`src/rtl/plic_pkg.sv`:
```
// Shared types and helpers for the PLIC interrupt gateway.
package plic_pkg;

  typedef enum logic [1:0] {
    GW_IDLE    = 2'd0,
    GW_PENDING = 2'd1,
    GW_CLAIMED = 2'd2
  } gw_state_e;

  localparam int unsigned PLIC_NO_SRC = 0;

  // IDs run 1..num_src with 0 reserved for "no source".
  function automatic int unsigned plic_id_w(input int unsigned num_src);
    return $clog2(num_src + 1);
  endfunction

endpackage

```
`src/rtl/plic_gateway_array_if.sv`:
```
// Gateway bus: raw interrupt lines, mode, claim/complete strobes and per-source status.
interface plic_gateway_array_if
  import plic_pkg::*;
#(
  parameter int unsigned NUM_SRC = 8,
  parameter int unsigned ID_W    = plic_id_w(NUM_SRC)
);
  logic [NUM_SRC-1:0] irq_src;
  logic [NUM_SRC-1:0] edge_mode;
  logic               claim_valid;
  logic [ID_W-1:0]    claim_id;
  logic               complete_valid;
  logic [ID_W-1:0]    complete_id;
  logic [NUM_SRC-1:0] ip;
  logic [NUM_SRC-1:0] in_service;
  logic [NUM_SRC-1:0] edge_drop;

  modport master (
    output irq_src, edge_mode, claim_valid, claim_id, complete_valid, complete_id,
    input  ip, in_service, edge_drop
  );

  modport slave (
    input  irq_src, edge_mode, claim_valid, claim_id, complete_valid, complete_id,
    output ip, in_service, edge_drop
  );
endinterface

```
`src/rtl/plic_gateway_ch.sv`:
```
// One gateway channel: synchroniser, edge detect, saturating pending counter and
// IDLE/PENDING/CLAIMED handshake FSM.
module plic_gateway_ch
  import plic_pkg::*;
#(
  parameter int unsigned PEND_W      = 4,
  parameter int unsigned SYNC_STAGES = 2
) (
  input  logic clk,
  input  logic reset,
  input  logic irq_raw,
  input  logic edge_mode,
  input  logic claim_hit,
  input  logic complete_hit,
  output logic ip,
  output logic in_service,
  output logic edge_drop
);

  localparam logic [PEND_W-1:0] CNT_MAX = '1;

  logic [SYNC_STAGES-1:0] sync_q, sync_d;
  logic                   det_q, det_d;
  logic                   prev_q, prev_d;
  logic                   mode_q, mode_d;
  logic [PEND_W-1:0]      cnt_q, cnt_d;
  gw_state_e              state_q, state_d;
  logic                   ip_q, ip_d;
  logic                   in_service_q, in_service_d;
  logic                   edge_drop_q, edge_drop_d;

  logic rise_c;
  logic claim_take_c;
  logic complete_take_c;

  // Sync chain, then one detect stage so both modes see the same source latency.
  assign sync_d = {sync_q[SYNC_STAGES-2:0], irq_raw};
  assign det_d  = sync_q[SYNC_STAGES-1];
  assign prev_d = det_q;
  assign rise_c = det_q & ~prev_q;

  assign claim_take_c    = claim_hit    && (state_q == GW_PENDING);
  assign complete_take_c = complete_hit && (state_q == GW_CLAIMED);

  always_comb begin
    state_d     = state_q;
    cnt_d       = cnt_q;
    mode_d      = edge_mode;
    edge_drop_d = 1'b0;

    if (mode_d != mode_q) begin
      // Mode switch flushes the channel; ip stays low this cycle.
      state_d = GW_IDLE;
      cnt_d   = '0;
    end else begin
      if (mode_q) begin
        case ({rise_c, claim_take_c})
          2'b10: begin
            if (cnt_q == CNT_MAX) edge_drop_d = 1'b1;
            else                  cnt_d = cnt_q + PEND_W'(1);
          end
          2'b01: begin
            if (cnt_q != '0) cnt_d = cnt_q - PEND_W'(1);
          end
          default: cnt_d = cnt_q;
        endcase
      end else begin
        cnt_d = '0;
      end

      case (state_q)
        GW_IDLE: begin
          if (mode_q ? (cnt_d != '0) : det_q) state_d = GW_PENDING;
        end
        GW_PENDING: begin
          if (claim_take_c) state_d = GW_CLAIMED;
        end
        GW_CLAIMED: begin
          if (complete_take_c) state_d = GW_IDLE;
        end
        default: state_d = GW_IDLE;
      endcase
    end

    ip_d         = (state_d == GW_PENDING);
    in_service_d = (state_d == GW_CLAIMED);
  end

  always_ff @(posedge clk) begin
    if (reset) begin
      sync_q       <= '0;
      det_q        <= 1'b0;
      prev_q       <= 1'b0;
      mode_q       <= mode_d;
      cnt_q        <= '0;
      state_q      <= GW_IDLE;
      ip_q         <= 1'b0;
      in_service_q <= 1'b0;
      edge_drop_q  <= 1'b0;
    end else begin
      sync_q       <= sync_d;
      det_q        <= det_d;
      prev_q       <= prev_d;
      mode_q       <= mode_d;
      cnt_q        <= cnt_d;
      state_q      <= state_d;
      ip_q         <= ip_d;
      in_service_q <= in_service_d;
      edge_drop_q  <= edge_drop_d;
    end
  end

  assign ip         = ip_q;
  assign in_service = in_service_q;
  assign edge_drop  = edge_drop_q;

endmodule

```
`src/rtl/plic_gateway_array.sv`:
```
// PLIC gateway array: one channel per source plus claim/complete ID decode.
module plic_gateway_array
  import plic_pkg::*;
#(
  parameter int unsigned NUM_SRC     = 8,
  parameter int unsigned PEND_W      = 4,
  parameter int unsigned SYNC_STAGES = 2
) (
  input  logic                 clk,
  input  logic                 reset,
  plic_gateway_array_if.slave  bus
);

  localparam int unsigned ID_W = plic_id_w(NUM_SRC);

  logic               claim_ok_c;
  logic               complete_ok_c;
  logic [NUM_SRC-1:0] ip_c;
  logic [NUM_SRC-1:0] in_service_c;
  logic [NUM_SRC-1:0] edge_drop_c;

  // ID 0 never selects a channel; IDs above NUM_SRC match no channel.
  assign claim_ok_c    = bus.claim_valid    && (bus.claim_id    != ID_W'(PLIC_NO_SRC));
  assign complete_ok_c = bus.complete_valid && (bus.complete_id != ID_W'(PLIC_NO_SRC));

  for (genvar i = 0; i < NUM_SRC; i++) begin : g_ch
    logic claim_hit_c;
    logic complete_hit_c;

    assign claim_hit_c    = claim_ok_c    && (bus.claim_id    == ID_W'(i + 1));
    assign complete_hit_c = complete_ok_c && (bus.complete_id == ID_W'(i + 1));

    plic_gateway_ch #(
      .PEND_W      (PEND_W),
      .SYNC_STAGES (SYNC_STAGES)
    ) u_ch (
      .clk          (clk),
      .reset        (reset),
      .irq_raw      (bus.irq_src[i]),
      .edge_mode    (bus.edge_mode[i]),
      .claim_hit    (claim_hit_c),
      .complete_hit (complete_hit_c),
      .ip           (ip_c[i]),
      .in_service   (in_service_c[i]),
      .edge_drop    (edge_drop_c[i])
    );
  end

  assign bus.ip         = ip_c;
  assign bus.in_service = in_service_c;
  assign bus.edge_drop  = edge_drop_c;

endmodule

```
`src/flat_wrapper.sv`:
```
// flat-port wrapper written by rule: the top's interface ports become plain ports
module plic_gateway_array_flat import plic_pkg::*;
#(
  parameter int unsigned NUM_SRC     = 8,
  parameter int unsigned PEND_W      = 4,
  parameter int unsigned SYNC_STAGES = 2
)
  (clk, reset, bus_irq_src, bus_edge_mode, bus_claim_valid, bus_claim_id, bus_complete_valid, bus_complete_id, bus_ip, bus_in_service, bus_edge_drop);
  plic_gateway_array_if #(.NUM_SRC(NUM_SRC)) bus_i ();
  input  logic clk;
  input  logic reset;
  input wire logic [$bits(bus_i.irq_src)-1:0] bus_irq_src;
  input wire logic [$bits(bus_i.edge_mode)-1:0] bus_edge_mode;
  input wire logic [$bits(bus_i.claim_valid)-1:0] bus_claim_valid;
  input wire logic [$bits(bus_i.claim_id)-1:0] bus_claim_id;
  input wire logic [$bits(bus_i.complete_valid)-1:0] bus_complete_valid;
  input wire logic [$bits(bus_i.complete_id)-1:0] bus_complete_id;
  output wire logic [$bits(bus_i.ip)-1:0] bus_ip;
  output wire logic [$bits(bus_i.in_service)-1:0] bus_in_service;
  output wire logic [$bits(bus_i.edge_drop)-1:0] bus_edge_drop;
  assign bus_i.irq_src = bus_irq_src;
  assign bus_i.edge_mode = bus_edge_mode;
  assign bus_i.claim_valid = bus_claim_valid;
  assign bus_i.claim_id = bus_claim_id;
  assign bus_i.complete_valid = bus_complete_valid;
  assign bus_i.complete_id = bus_complete_id;
  assign bus_ip = bus_i.ip;
  assign bus_in_service = bus_i.in_service;
  assign bus_edge_drop = bus_i.edge_drop;
  plic_gateway_array #(.NUM_SRC(NUM_SRC), .PEND_W(PEND_W), .SYNC_STAGES(SYNC_STAGES)) u_core (.clk(clk), .reset(reset), .bus(bus_i));
endmodule
```
`config.mk`:
```
export PLATFORM = asap7
export DESIGN_NAME = plic_gateway_array_flat
export DESIGN_NICKNAME = d
export VERILOG_FILES = /design/src/rtl/plic_pkg.sv /design/src/rtl/plic_gateway_array_if.sv /design/src/rtl/plic_gateway_ch.sv /design/src/rtl/plic_gateway_array.sv /design/src/flat_wrapper.sv
export SDC_FILE = /design/constraint.sdc
export NUM_CORES = 1
export LEC_CHECK = 0
export BUFFER_PORTS_ARGS = -buffer_cell BUFx4_ASAP7_75t_R
export CAP_MARGIN = 20
export CORE_ASPECT_RATIO = 1.2
export CORE_MARGIN = 1.2
export CORE_UTILIZATION = 54
export CORNER = BC
export CTS_CLUSTER_DIAMETER = 30
export DETAILED_ROUTE_END_ITERATION = 10
export PLACE_DENSITY_LB_ADDON = 0.25
export SYNTH_ARGS = -nofsm -noshare
export SYNTH_HDL_FRONTEND = slang
export SYNTH_SLANG_ARGS = --single-unit
```
`constraint.sdc`:
```
# times in ps, capacitances in fF
create_clock -name clk -period 250 [get_ports clk]
set_clock_uncertainty 10 [all_clocks]
set_input_delay 50 -clock clk [delete_from_list [all_inputs] [get_ports clk]]
set_output_delay 50 -clock clk [all_outputs]
set_load 2 [all_outputs]
```
# Yosys cells after proc, flatten, opt, wreduce, memory -nomap -nowiden
# Cells that the tools add are included.
# word_totals
ff_bits,112
latchBits,0
mem_bits_rw,0
romBits,0
in_bits,28
wordCells,372
n_memories,0
# op_classes
add_sub_neg,16
multipliers,0
div_mod_pow,0
n_lt_le_gt_ge,0
eq_ne,80
shift,0
mux,96
bitwise_logic,32
reduce_logical,76
# ops
operator,count
$mux 4,32
$reduce_bool 4->1,18
$mux 2,32
$pmux 4 s2,8
$eq 2x1->1 const B,24
$eq 2x2->1 const B,24
$pmux 2 s3,8
$eq 4x4->1 const B,10
$logic_and 1x1->1,34
$add 4x1->4 const B,8
$eq 4x3->1 const B,8
$reduce_or 4->1,8
$sub 4x1->4 const B,8
$not 1->1,24
$eq 4x2->1 const B,4
$logic_not 2->1,8
$mux 1,16
$reduce_or 2->1,8
$and 1x1->1,8
$eq 4x1->1 const B,2
$ne 1x1->1,8

# Depth between registers and ports, before layout
# Gate-level depths: netlist of run 1.
# logic_depth
depth_word,14
ltp_mapped,8
mapped_depth_nobuf,7

# Modules after synthesis
# From an unflattened synthesis of run 1, not the netlist that was laid out.
# hier_totals
hier_cells,674
hier_area_um2,84.302
# by_module_without_submodules
mod,n_inst,cells_each,area_per_inst_um2,seq_area_each_um2
plic_gateway_ch,8,81,10.235,3.499
plic_gateway_array,1,26,2.420,0.000

# Least setup slack after synthesis of run 1
# No wires, ideal clock.
# synth_timing
path_type,input port to flip-flop
from,input bus_claim_valid
to,register u_core.g_ch[0].u_ch.ip_q
arrival_ps,237.2
required_ps,233.0
path_slack_ps,-4.2
path_stages,8
path_buffers,1
path_cell_list,BUFx6f INVx2 OR5x2 NOR2x1 XNOR2x2 AO221x1 OR5x1 AO21x2
# synth_between
elab_chain_len,13
elab_cells_between_ends,15
classes_between,3 x eq/ne; 8 x mux; 4 x reduce/logical
# synth_rtl
element,line_no,text
"start, declared",flat_wrapper.sv:14,input wire logic [$bits(bus_i.claim_valid)-1:0] bus_claim_valid;
$logic_and 1x1->1 *,plic_gateway_array.sv:23,assign claim_ok_c = bus.claim_valid && (bus.claim_id != ID_W'(PLIC_NO_SRC));
$logic_and 1x1->1 *,plic_gateway_array.sv:30,assign claim_hit_c = claim_ok_c && (bus.claim_id == ID_W'(i + 1));
$logic_and 1x1->1 *,plic_gateway_ch.sv:42,assign claim_take_c = claim_hit && (state_q == GW_PENDING);
$eq 2x1->1 / $eq 2x2->1 (equally long branches),plic_gateway_ch.sv:57,"case ({rise_c, claim_take_c})"
$pmux 4 s2,plic_gateway_ch.sv:57,
$mux 4,plic_gateway_ch.sv:56,if (mode_q) begin
$mux 4,plic_gateway_ch.sv:51,if (mode_d != mode_q) begin
$reduce_bool 4->1,plic_gateway_ch.sv:73,if (mode_q ? (cnt_d != '0) : det_q) state_d = GW_PENDING;
$mux 1,plic_gateway_ch.sv:73,
$mux 2,plic_gateway_ch.sv:73,
$pmux 2 s3 *,plic_gateway_ch.sv:71,case (state_q)
$mux 2 *,plic_gateway_ch.sv:51,
$eq 2x1->1 *,plic_gateway_ch.sv:85,ip_d = (state_d == GW_PENDING);
"end signal, assigned",plic_gateway_ch.sv:107,ip_q <= ip_d;
"end, declared",plic_gateway_ch.sv:28,"logic ip_q, ip_d;"
# Mark *: on every way between the ends. The rest lies on a longest branch, timed or not. The select of a mux whose other input is x is not followed.
# A chain may end at the register's enable or synchronous reset.

==> summary.txt, run 1 <==
STA
  – Final worst path period share: 0.911
  – Final min period: 228 ps
  – Slew Viols, Final: 0
  – Final hold slack: 4.47 ps
  – Fmax: roughly 4400 MHz
  – Relative slew slack: 0.779
  – # setup viols final: 0
  – RSZ-0062 raised after global routing: false
  – Final hold viol count: 0
  – Worst-Margin Slew: 70.8 ps
  – Worst setup margin: 22.2 ps
  – Setup TNS: 0 ps

Logic synthesis
  – Syn Nets: between 600 and 700
  – Post-synthesis instance area: slightly below 80 sq um
  – Post-synth top area share: 0.353
  – Commonest cells post-synth: 96 x DFFHQNx1, 87 x INVx1, 59 x NOR2x1, 46 x BUFx2, 43 x OR3x1
  – Largest cells by area after synthesis: DFFHQNx1 35%, NOR2x1 6.5%, INVx1 4.8%
  – #FFs+latches synth: 96
  – Mean area per synthesized cell: ~0.12 sq um
  – Top-count cell post-synth: DFFHQNx1
  – Synth async-reset ratio: 0
  – Leading area contributor after synthesis: DFFHQNx1
  – Gate Count Post-Synth: 654
  – Sequential area share after synthesis: 0.353
  – Synth unique cells: 34
  – Primary FF master, synth: DFFHQNx1
  – Yosys warns: 1

Critical path
  – Slowest-stage cell, CP: DFFHQNx1
  – CP Capture Type: flip-flop
  – Startpoint Class: flip-flop
  – CP peak stage delay: between 40 and 50 ps
  – Crit path cell chain: INVx1 > NAND2x1 > NOR2x2 > BUFx3 > OR3x1 > OA211x2 > OR5x1 > AO21x2
  – Worst Path Max Fanout: 5
  – CP Class: flip-flop to flip-flop
  – Worst Path Arrival: 269 ps
  – Worst Path Required: roughly 290 ps
  – Crit. Startpoint: u_core.g_ch[0].u_ch.ip
  – RR Startpoint: u_core.g_ch[0].u_ch.ip
  – R2r worst-path depth: 8

Global routing
  – Number of global-route vias before repair: 5401
  – GRT Total Usage: 0.0831
  – Largest net degree at the start of global routing: 18
  – First-pass GRT wire length: between 2 and 2.5 mm
  – Total congestion overflow: 0

CTS
  – Latest clock arrival within the worst-skew pair: 51 ps
  – Clock root buffer: BUFx4
  – CTS tree: built
  – Post-CTS Hold Buffers: 8
  – Cts repair resizes: 0
  – CTS sink count: 96
  – Clk pin slew, worst setup/hold paths: 24 ps
  – # H-tree levels: 3
  – CTS max path bufs: 2
  – # Post-CTS Setup Buffers: 0
  – CTS buffer count: 9

Placement
  – DP Wirelength: 1.11 mm
  – Pre-CTS WS: -7.47 ps
  – Placed cell area: 87.1 sq um
  – Port Buffers: between 50 and 60
  – GPL Wtd Cong: 0.584

Floorplanning
  – Die width: roughly 13 um
  – Die height: 15.7 um
  – DIE AREA: 211 sq um
  – CORE AREA: 143 sq um
  – # rows: 48
  – I/O Pins: 52
  – Initial Util: 0.555

Worst hold path
  – Hold path start: bus_edge_mode[5]
  – Hold path cells: 2
  – Worst hold-check path type: primary input to flip-flop

Job
  – Max-Cap Viols: 0

Cells and area
  – Final instance area: 90.8 sq um
  – Finished Core Util: 0.636
  – Final layout net count: 741
  – Layout cell share with drive strength beyond 1: 0.331
  – Layout area overhead: 14.5%
  – Antenna Cells: 0

Routing
  – Post-DRT Antenna Nets: 0
  – Drt first pass iters: 3
  – Initial DRC count: 140
  – Avg WL per Cell: 1.71 um
  – # DRC: 0
  – WL M4: 106 um
  – DR vias: 5649
  – M2 wire length: 513 um
  – M3 WL: 733 um
  – Final wirelength: ~1.4 mm
  – Via-per-instance ratio: between 6 and 7

Power and ir drop
  – Pwr dens: around 13000 nW/um^2
  – Max VDD drop: 8450 uV
  – Leak pwr: around 0.061 uW

Status
  – Status: complete, no violations
-- worst paths after layout --
check	to	slack, ps
min reg2reg	u_core.g_ch[4].u_ch.sync_q[1]	21
max	u_core.g_ch[0].u_ch.ip	22
min	u_core.g_ch[5].u_ch.mode_q	4
max reg2reg	u_core.g_ch[0].u_ch.ip	22
-- critical path, delay by kind of cell, from the launching register on --
| family | cells | cell delay, ps |
|---|---|---|
| compound gates | 2 | 45 |
| simple gates | 4 | 94 |
| buf+inv | 2 | 35 |
| flops | 1 | 44 |
-- stage by stage --
stage	power [uW]	instances
6_report	1210	814
4_1_cts	1210	814
2_1_floorplan	715	654
3_5_place_dp	750	790
3_3_place_gp	749	790
5_1_grt	1230	814
-- sequential cells by signal, indices dropped and copies added (netlist names), 5 cells and up --
register                    cells
u_core.g_ch.u_ch.ip             5
u_core.g_ch.u_ch.sync_q        16
u_core.g_ch.u_ch.edge_drop      8
u_core.g_ch.u_ch.mode_q         8
u_core.g_ch.u_ch.det_q          8
u_core.g_ch.u_ch.state_q       10
u_core.g_ch.u_ch.cnt_q         32
u_core.g_ch.u_ch.prev_q         8
-- layout make-up --
cell class,instances,area [sq um]
clock buffers,12,2.23
repair buffers,95,9.05
flip-flops and latches,96,28.0
fillers,738,52.0
inverters,90,3.98
well taps,96,2.80
clock inverters,4,0.816
multi-input cells,421,43.9
-- metal layers --
layer,vias to the layer above,global-route usage,part of all wire
M1,2351,-,-
M2,2979,0.175,0.37
M3,279,0.176,0.53
M4,40,0.0241,0.076
M5,0,0.0268,0.029
M6,0,0,0
M7,-,0,0
-- placed cells by master, fill, tap and decap left out, types with 5 or more instances in the layout --
cell type	netlist	routed
DFFHQNx1	96	96
INVx1	87	87
BUFx4	0	60
NOR2x1	59	58
OR3x1	43	43
AND2x2	38	38
BUFx3	0	34
AND3x1	29	29
NAND2x1	29	29
OA21x2	28	28
AO21x1	24	24
AND4x1	21	21
OR4x1	16	16
XNOR2x2	16	16
OA211x2	14	14
OR2x2	12	12
AND5x1	11	11
AOI21x1	11	11
OAI21x1	10	10
OR5x1	9	9
AOI211x1	8	8
AO32x1	8	8
BUFx2	46	8
AO221x1	7	7
OA22x2	6	6
XOR2x2	5	5
NAND3x1	5	5
-- power by group --
group | total, uW | internal, uW | switching [uW]
Clock | 476 | 259 | 217
Sequential | 598 | 586 | 12.4
Combinational | 131 | 67.6 | 63.8
-- logic make-up after synthesis --
family          after synthesis  share of synthesized area
simple gates                277                      0.329
flops                        96                      0.353
buf+inv                     137                     0.0943
compound gates              123                      0.182
xor+xnor                     21                     0.0425
(Power assumes the default switching activity.)
==> run 2, diff against run 1 <==
- CTS_BUF_LIST: unset -> BUFx8_ASAP7_75t_R BUFx16f_ASAP7_75t_R
- clock period: 250 -> 204 ps (I/O delays scaled with it)
==> summary.txt, run 2 (synthesis gave the netlist of run 1 again) <==
Cells and area
  – Post-route insts no fill: 889
  – Layout area overhead: 22.7%
  – Most common cell after layout, fill and taps aside: BUFx3
  – Final instance area: 97.3 sq um
  – Max reg flops: 32
  – Antenna Cells: 0
  – Fill count: 772
  – Most frequent cells in the layout: 110 x BUFx3, 96 x DFFHQNx1, 85 x INVx1, 57 x NOR2x1, 50 x BUFx4
  – Largest reg by FF count: u_core.g_ch.u_ch.cnt_q
  – Area of the multi-input gates: 44.6 sq um
  – Register area: approximately 28 sq um
  – Final layout net count: between 800 and 900
  – Layout cell share with drive strength beyond 1: 0.406
  – Top Registers: u_core.g_ch.u_ch.cnt_q: 32 flops, u_core.g_ch.u_ch.sync_q: 16 flops, u_core.g_ch.u_ch.state_q: 10 flops

Routing
  – Top layer in use: M5
  – Avg WL per Cell: 1.73 um
  – Final wirelength: 1.54 mm
  – M3 WL: 824 um
  – Drt first pass iters: 4
  – M2 wire length: 570 um
  – Via-per-instance ratio: between 6 and 7
  – # DRC: 0
  – DR vias: 6054
  – Post-DRT Antenna Nets: 0
  – WL M4: 108 um
  – Initial DRC count: 156

Floorplanning
  – Die height: 15.7 um
  – I/O Pins: 52
  – Die width: 13.5 um
  – # rows: 48
  – Initial Util: 0.555
  – CORE AREA: 143 sq um
  – DIE AREA: 211 sq um

Status
  – Status: finished with violations
  – Violated checks: setup timing

CTS
  – Clock root buffer: BUFx8
  – # H-tree levels: 3
  – CTS tree: built
  – Clk pin slew, worst setup/hold paths: 14 ps
  – CTS sink count: 96
  – CTS buffer count: 9
  – CTS max path bufs: 2
  – Latest clock arrival within the worst-skew pair: 42 ps

STA
  – Fmax: a little under 5000 MHz
  – Final min period: 206 ps
  – Relative slew slack: 0.804
  – Final hold viol count: 0
  – # setup viols final: 1
  – Final worst path period share: 1.01
  – Worst-Margin Slew: 62.6 ps
  – Slew Viols, Final: 0
  – RSZ-0062 raised after global routing: true
  – Worst setup margin: -2.27 ps

Power and ir drop
  – Max VDD drop: 6180 uV
  – Pwr dens: 14100 nW/um^2
  – Register share of total power: 0.536
  – Leak pwr: between 0.07 and 0.08 uW
  – P_int: 1030 uW
  – Net Switching: between 300 and 400 uW
  – Switching share of power: 0.248
  – Comb power frac: 0.137
  – Clock Power Share: 0.327

Placement
  – GPL Wtd Cong: 0.529
  – Placed cells: roughly 860
  – Port Buffers: 51
  – Placed cell area: 93.7 sq um
  – DP Wirelength: approximately 1.2 mm

Critical path
  – Largest delay share family, worst path: simple AND/OR/NAND/NOR gates
  – R2r endpoint: u_core.g_ch[0].u_ch.ip
  – Slowest-stage cell, CP: OR5x2
  – Worst Path Max Fanout: 4
  – Crit path cell chain: BUFx4 > OR5x2 > NOR2x2 > BUFx3 > XNOR2x2 > AO221x1 > OR5x1 > AO21x2
  – R2r worst-path depth: 8
  – CP Capture Type: flip-flop
  – Worst Path Arrival: 234 ps
  – Startpoint Class: primary input
  – RR Startpoint: u_core.g_ch[0].u_ch.ip
  – Worst reg-to-reg setup slack: roughly 0.23 ps
  – Critical path buffers and inverters: 2
  – Worst Path Required: 232 ps
  – CP endpoint: u_core.g_ch[0].u_ch.ip
  – CP peak stage delay: 46 ps
  – CP Depth: 8
  – CP Class: primary input to flip-flop
  – Crit. Startpoint: bus_claim_id[3]

Job
  – Max-Cap Viols: 0

Global routing
  – Largest net degree at the start of global routing: 18
  – Total congestion overflow: 0
  – First-pass GRT wire length: ~2.5 mm
  – GRT Total Usage: 0.0910
  – Number of global-route vias before repair: 5723

Worst hold path
  – Worst hold-check path type: primary input to flip-flop
  – Hold path start: bus_edge_mode[0]
## run 2: cell count changes in the layout (fill, tap and decap cells not counted), moves of 4 or more
cell	before	now
AND2x4	0	4
INVx3	2	6
BUFx8	0	9
BUFx3	34	110
AND2x2	38	34
BUFx4	60	50
## run 2: worst min-delay path by stage
stage,end,cells past startpoint
CTS,u_core.g_ch[3].u_ch.mode_q,2
global route,u_core.g_ch[3].u_ch.mode_q,2
detailed placement,u_core.g_ch[4].u_ch.sync_q[1],1
global placement,u_core.g_ch[4].u_ch.sync_q[1],1
finish,u_core.g_ch[0].u_ch.mode_q,2
floorplan,u_core.g_ch[4].u_ch.sync_q[1],1
## run 2: power by group through the flow
| stage | combinational, uW | clock (uW) | sequential (uW) |
|---|---|---|---|
| after floorplan | 121 | 0 | 758 |
| after global placement | 176 | 0 | 759 |
| after detailed placement | 179 | 0 | 759 |
| after CTS | 184 | 456 | 737 |
| after global routing | 196 | 478 | 736 |
| final | 188 | 450 | 736 |
## run 2: layout make-up
class                           instances  area share
Inverter                               90      0.0415
Sequential cell                        96       0.288
Multi-Input combinational cell        421       0.458
Clock buffer                            9      0.0162
Tap cell                               96      0.0288
Clock inverter                          4     0.00300
Timing Repair Buffer                  173       0.164
## run 2: per-layer routing
layer / global-route usage / vias up
M7: 0 / -
M6: 0 / 0
M5: 0.0282 / 0
M4: 0.0218 / 37
M3: 0.199 / 292
M2: 0.189 / 3221
M1: - / 2504
## run 2: what timing repair did
item	CTS	global route
pin swaps	6	11
resized for setup	3	6
setup buffers	5	5
cloned	0	0
hold endpoints to repair	8	0
hold buffers	8	0
endpoints found under the setup margin	2	4
## run 2: stage by stage
step	worst slack (ps)	setup TNS (ps)	hold WS [ps]	total power [uW]	utilization
detailed placement	-43.2	-972	21.4	938	0.656
global route	-4.76	-5.58	3.20	1410	0.682
finish	-2.27	-2.27	5.13	1370	0.682
floorplan	-31.7	-113	19.9	880	-
global placement	-38.4	-896	20.3	935	0.656
CTS	-1.11	-1.11	3.54	1380	0.677
==> run 3, diff against run 2 <==
- CORE_MARGIN: 1.2 -> 1
==> summary.txt, run 3 (synthesis gave the netlist of run 1 again) <==
Routing
  – Via-per-instance ratio: 6.81
  – Initial DRC count: 190
  – DR vias: around 6000
  – Final wirelength: 1.54 mm
  – Drt first pass iters: 4
  – Post-DRT Antenna Nets: 0
  – # DRC: 0
  – Avg WL per Cell: around 1.7 um

STA
  – Worst setup margin: 2.22 ps
  – # setup viols final: 0
  – Worst-Margin Slew: 60.2 ps
  – Fmax: roughly 5000 MHz
  – RSZ-0062 raised after global routing: true
  – Final min period: just over 200 ps
  – Slew Viols, Final: 0
  – Final hold slack: about 2.8 ps
  – Relative slew slack: 0.812
  – Final hold viol count: 0
  – Final worst path period share: 0.989

Power and ir drop
  – Leak pwr: 0.0720 uW
  – Comb power frac: 0.130
  – Net Switching: around 370 uW
  – P_int: 1080 uW
  – Switching share of power: 0.254
  – Clock Power Share: 0.365
  – Pwr dens: around 15000 nW/um^2
  – Register share of total power: 0.506
  – Max VDD drop: 7550 uV

Floorplanning
  – I/O Pins: 52
  – Initial Util: 0.555
  – # rows: 48
  – Die height: 15.3 um
  – CORE AREA: 143 sq um
  – Die width: 13.1 um
  – DIE AREA: 200 sq um

CTS
  – CTS buffer count: 9
  – Clock root buffer: BUFx8
  – Clk pin slew, worst setup/hold paths: 18 ps
  – Latest clock arrival within the worst-skew pair: 43 ps
  – CTS sink count: 96
  – # H-tree levels: 3
  – CTS max path bufs: 2
  – CTS tree: built

Cells and area
  – Most frequent cells in the layout: 110 x BUFx3, 96 x DFFHQNx1, 86 x INVx1, 57 x NOR2x1, 51 x BUFx4
  – Final layout net count: 820
  – Top Registers: u_core.g_ch.u_ch.cnt_q: 32 flops, u_core.g_ch.u_ch.sync_q: 16 flops, u_core.g_ch.u_ch.state_q: 10 flops
  – Final instance area: 98.2 sq um
  – Layout area overhead: 23.8%
  – Largest reg by FF count: u_core.g_ch.u_ch.cnt_q
  – Most common cell after layout, fill and taps aside: BUFx3
  – Max reg flops: 32
  – Finished Core Util: 0.688
  – Layout cell share with drive strength beyond 1: 0.408
  – Antenna Cells: 0
  – Post-route insts no fill: 893

Critical path
  – CP Capture Type: flip-flop
  – Startpoint Class: flip-flop
  – Worst Path Arrival: 235 ps
  – RR Startpoint: u_core.g_ch[0].u_ch.cnt_q[1]
  – Worst Path Required: 237 ps
  – Worst reg-to-reg setup slack: 2 ps
  – R2r worst-path depth: 6
  – R2r endpoint: u_core.g_ch[0].u_ch.ip
  – Crit path cell chain: INVx1 > OR4x1 > AO21x1 > OA211x2 > OR5x1 > AO21x2
  – CP Class: flip-flop to flip-flop
  – CP peak stage delay: 54 ps
  – Worst Path Max Fanout: 6
  – Slowest-stage cell, CP: DFFHQNx1

Status
  – Status: complete, no violations

Placement
  – DP Wirelength: roughly 1.2 mm
  – GPL Wtd Cong: 0.540
  – Port Buffers: 51
  – Placed cells: 861
  – Placed cell area: 94.0 sq um
  – Pre-CTS WS: -41.2 ps

Job
  – Max-Cap Viols: 0

Global routing
  – Largest net degree at the start of global routing: 24
  – First-pass GRT wire length: roughly 2.5 mm
  – Total congestion overflow: 0
  – GRT Total Usage: 0.0969
  – Number of global-route vias before repair: 5818

Worst hold path
  – Hold path start: bus_edge_mode[0]
  – Hold Crit Endpoint: u_core.g_ch[0].u_ch.mode_q
  – Hold path cells: 2
  – Worst hold-check path type: primary input to flip-flop
## run 3: changes by cell type in the layout (fill, tap and decap cells not counted), sizes merged
cell / before / now
CKINVDC: 0 / 1
BUF: 182 / 184
INV: 94 / 95
## run 3: per-stage QoR
stage,power (uW),setup TNS (ps)
floorplan,880,-113
global placement,937,-891
detailed placement,939,-959
CTS,1460,-1.97
global route,1490,-3.06
finish,1450,0
## run 3: critical path: cells and delay by family (launching register included)
family	cells	cell delay, ps
AOI/OAI and AO/OA	3	60
buffers and inverters	1	16
DFF	1	54
and+or+nand+nor	2	60
## run 3: worst max-delay path by stage
stage	endpoint	start	slack, ps	depth (start not counted)
6_report	u_core.g_ch[0].u_ch.ip	u_core.g_ch[0].u_ch.cnt_q[1]	2	6
5_1_grt	u_core.g_ch[1].u_ch.ip	u_core.g_ch[1].u_ch.ip	-2	7
4_1_cts	u_core.g_ch[0].u_ch.ip	u_core.g_ch[0].u_ch.ip	-2	8
3_5_place_dp	u_core.g_ch[0].u_ch.ip	bus_claim_valid	-41	8
3_3_place_gp	u_core.g_ch[0].u_ch.ip	bus_claim_id[0]	-38	8
2_1_floorplan	u_core.g_ch[0].u_ch.ip	bus_claim_valid	-32	8
## run 3: what timing repair did
item	CTS	global route
hold buffers	8	0
hold endpoints to repair	8	0
pin swaps	2	8
setup buffers	5	4
setup endpoints to repair	2	4
gates resized for setup	2	5
## run 3: cell type report
cell class / count / area (sq um)
Tap cell: 96 / 2.80
Fill cell: 732 / 44.6
Sequential cell: 96 / 28.0
Clock buffer: 10 / 1.90
Inverter: 90 / 4.02
Timing Repair Buffer: 174 / 16.1
Multi-Input combinational cell: 421 / 44.6
Clock inverter: 6 / 0.685
## run 3: power groups by stage
stage / sequential [uW] / combinational (uW) / clock [uW]
floorplan: 758 / 121 / 0
global placement: 759 / 178 / 0
detailed placement: 759 / 180 / 0
CTS: 736 / 186 / 534
global route: 736 / 196 / 554
finish: 735 / 189 / 530
## run 3: layer usage
| layer | routed length [um] | share of wire | track usage |
|---|---|---|---|
| M6 | 0 | 0 | 0 |
| M4 | 140 | 0.091 | 0.0290 |
| M2 | 538 | 0.35 | 0.200 |
| M5 | 41 | 0.027 | 0.0291 |
| M3 | 816 | 0.53 | 0.210 |
| M7 | 0 | 0 | 0 |
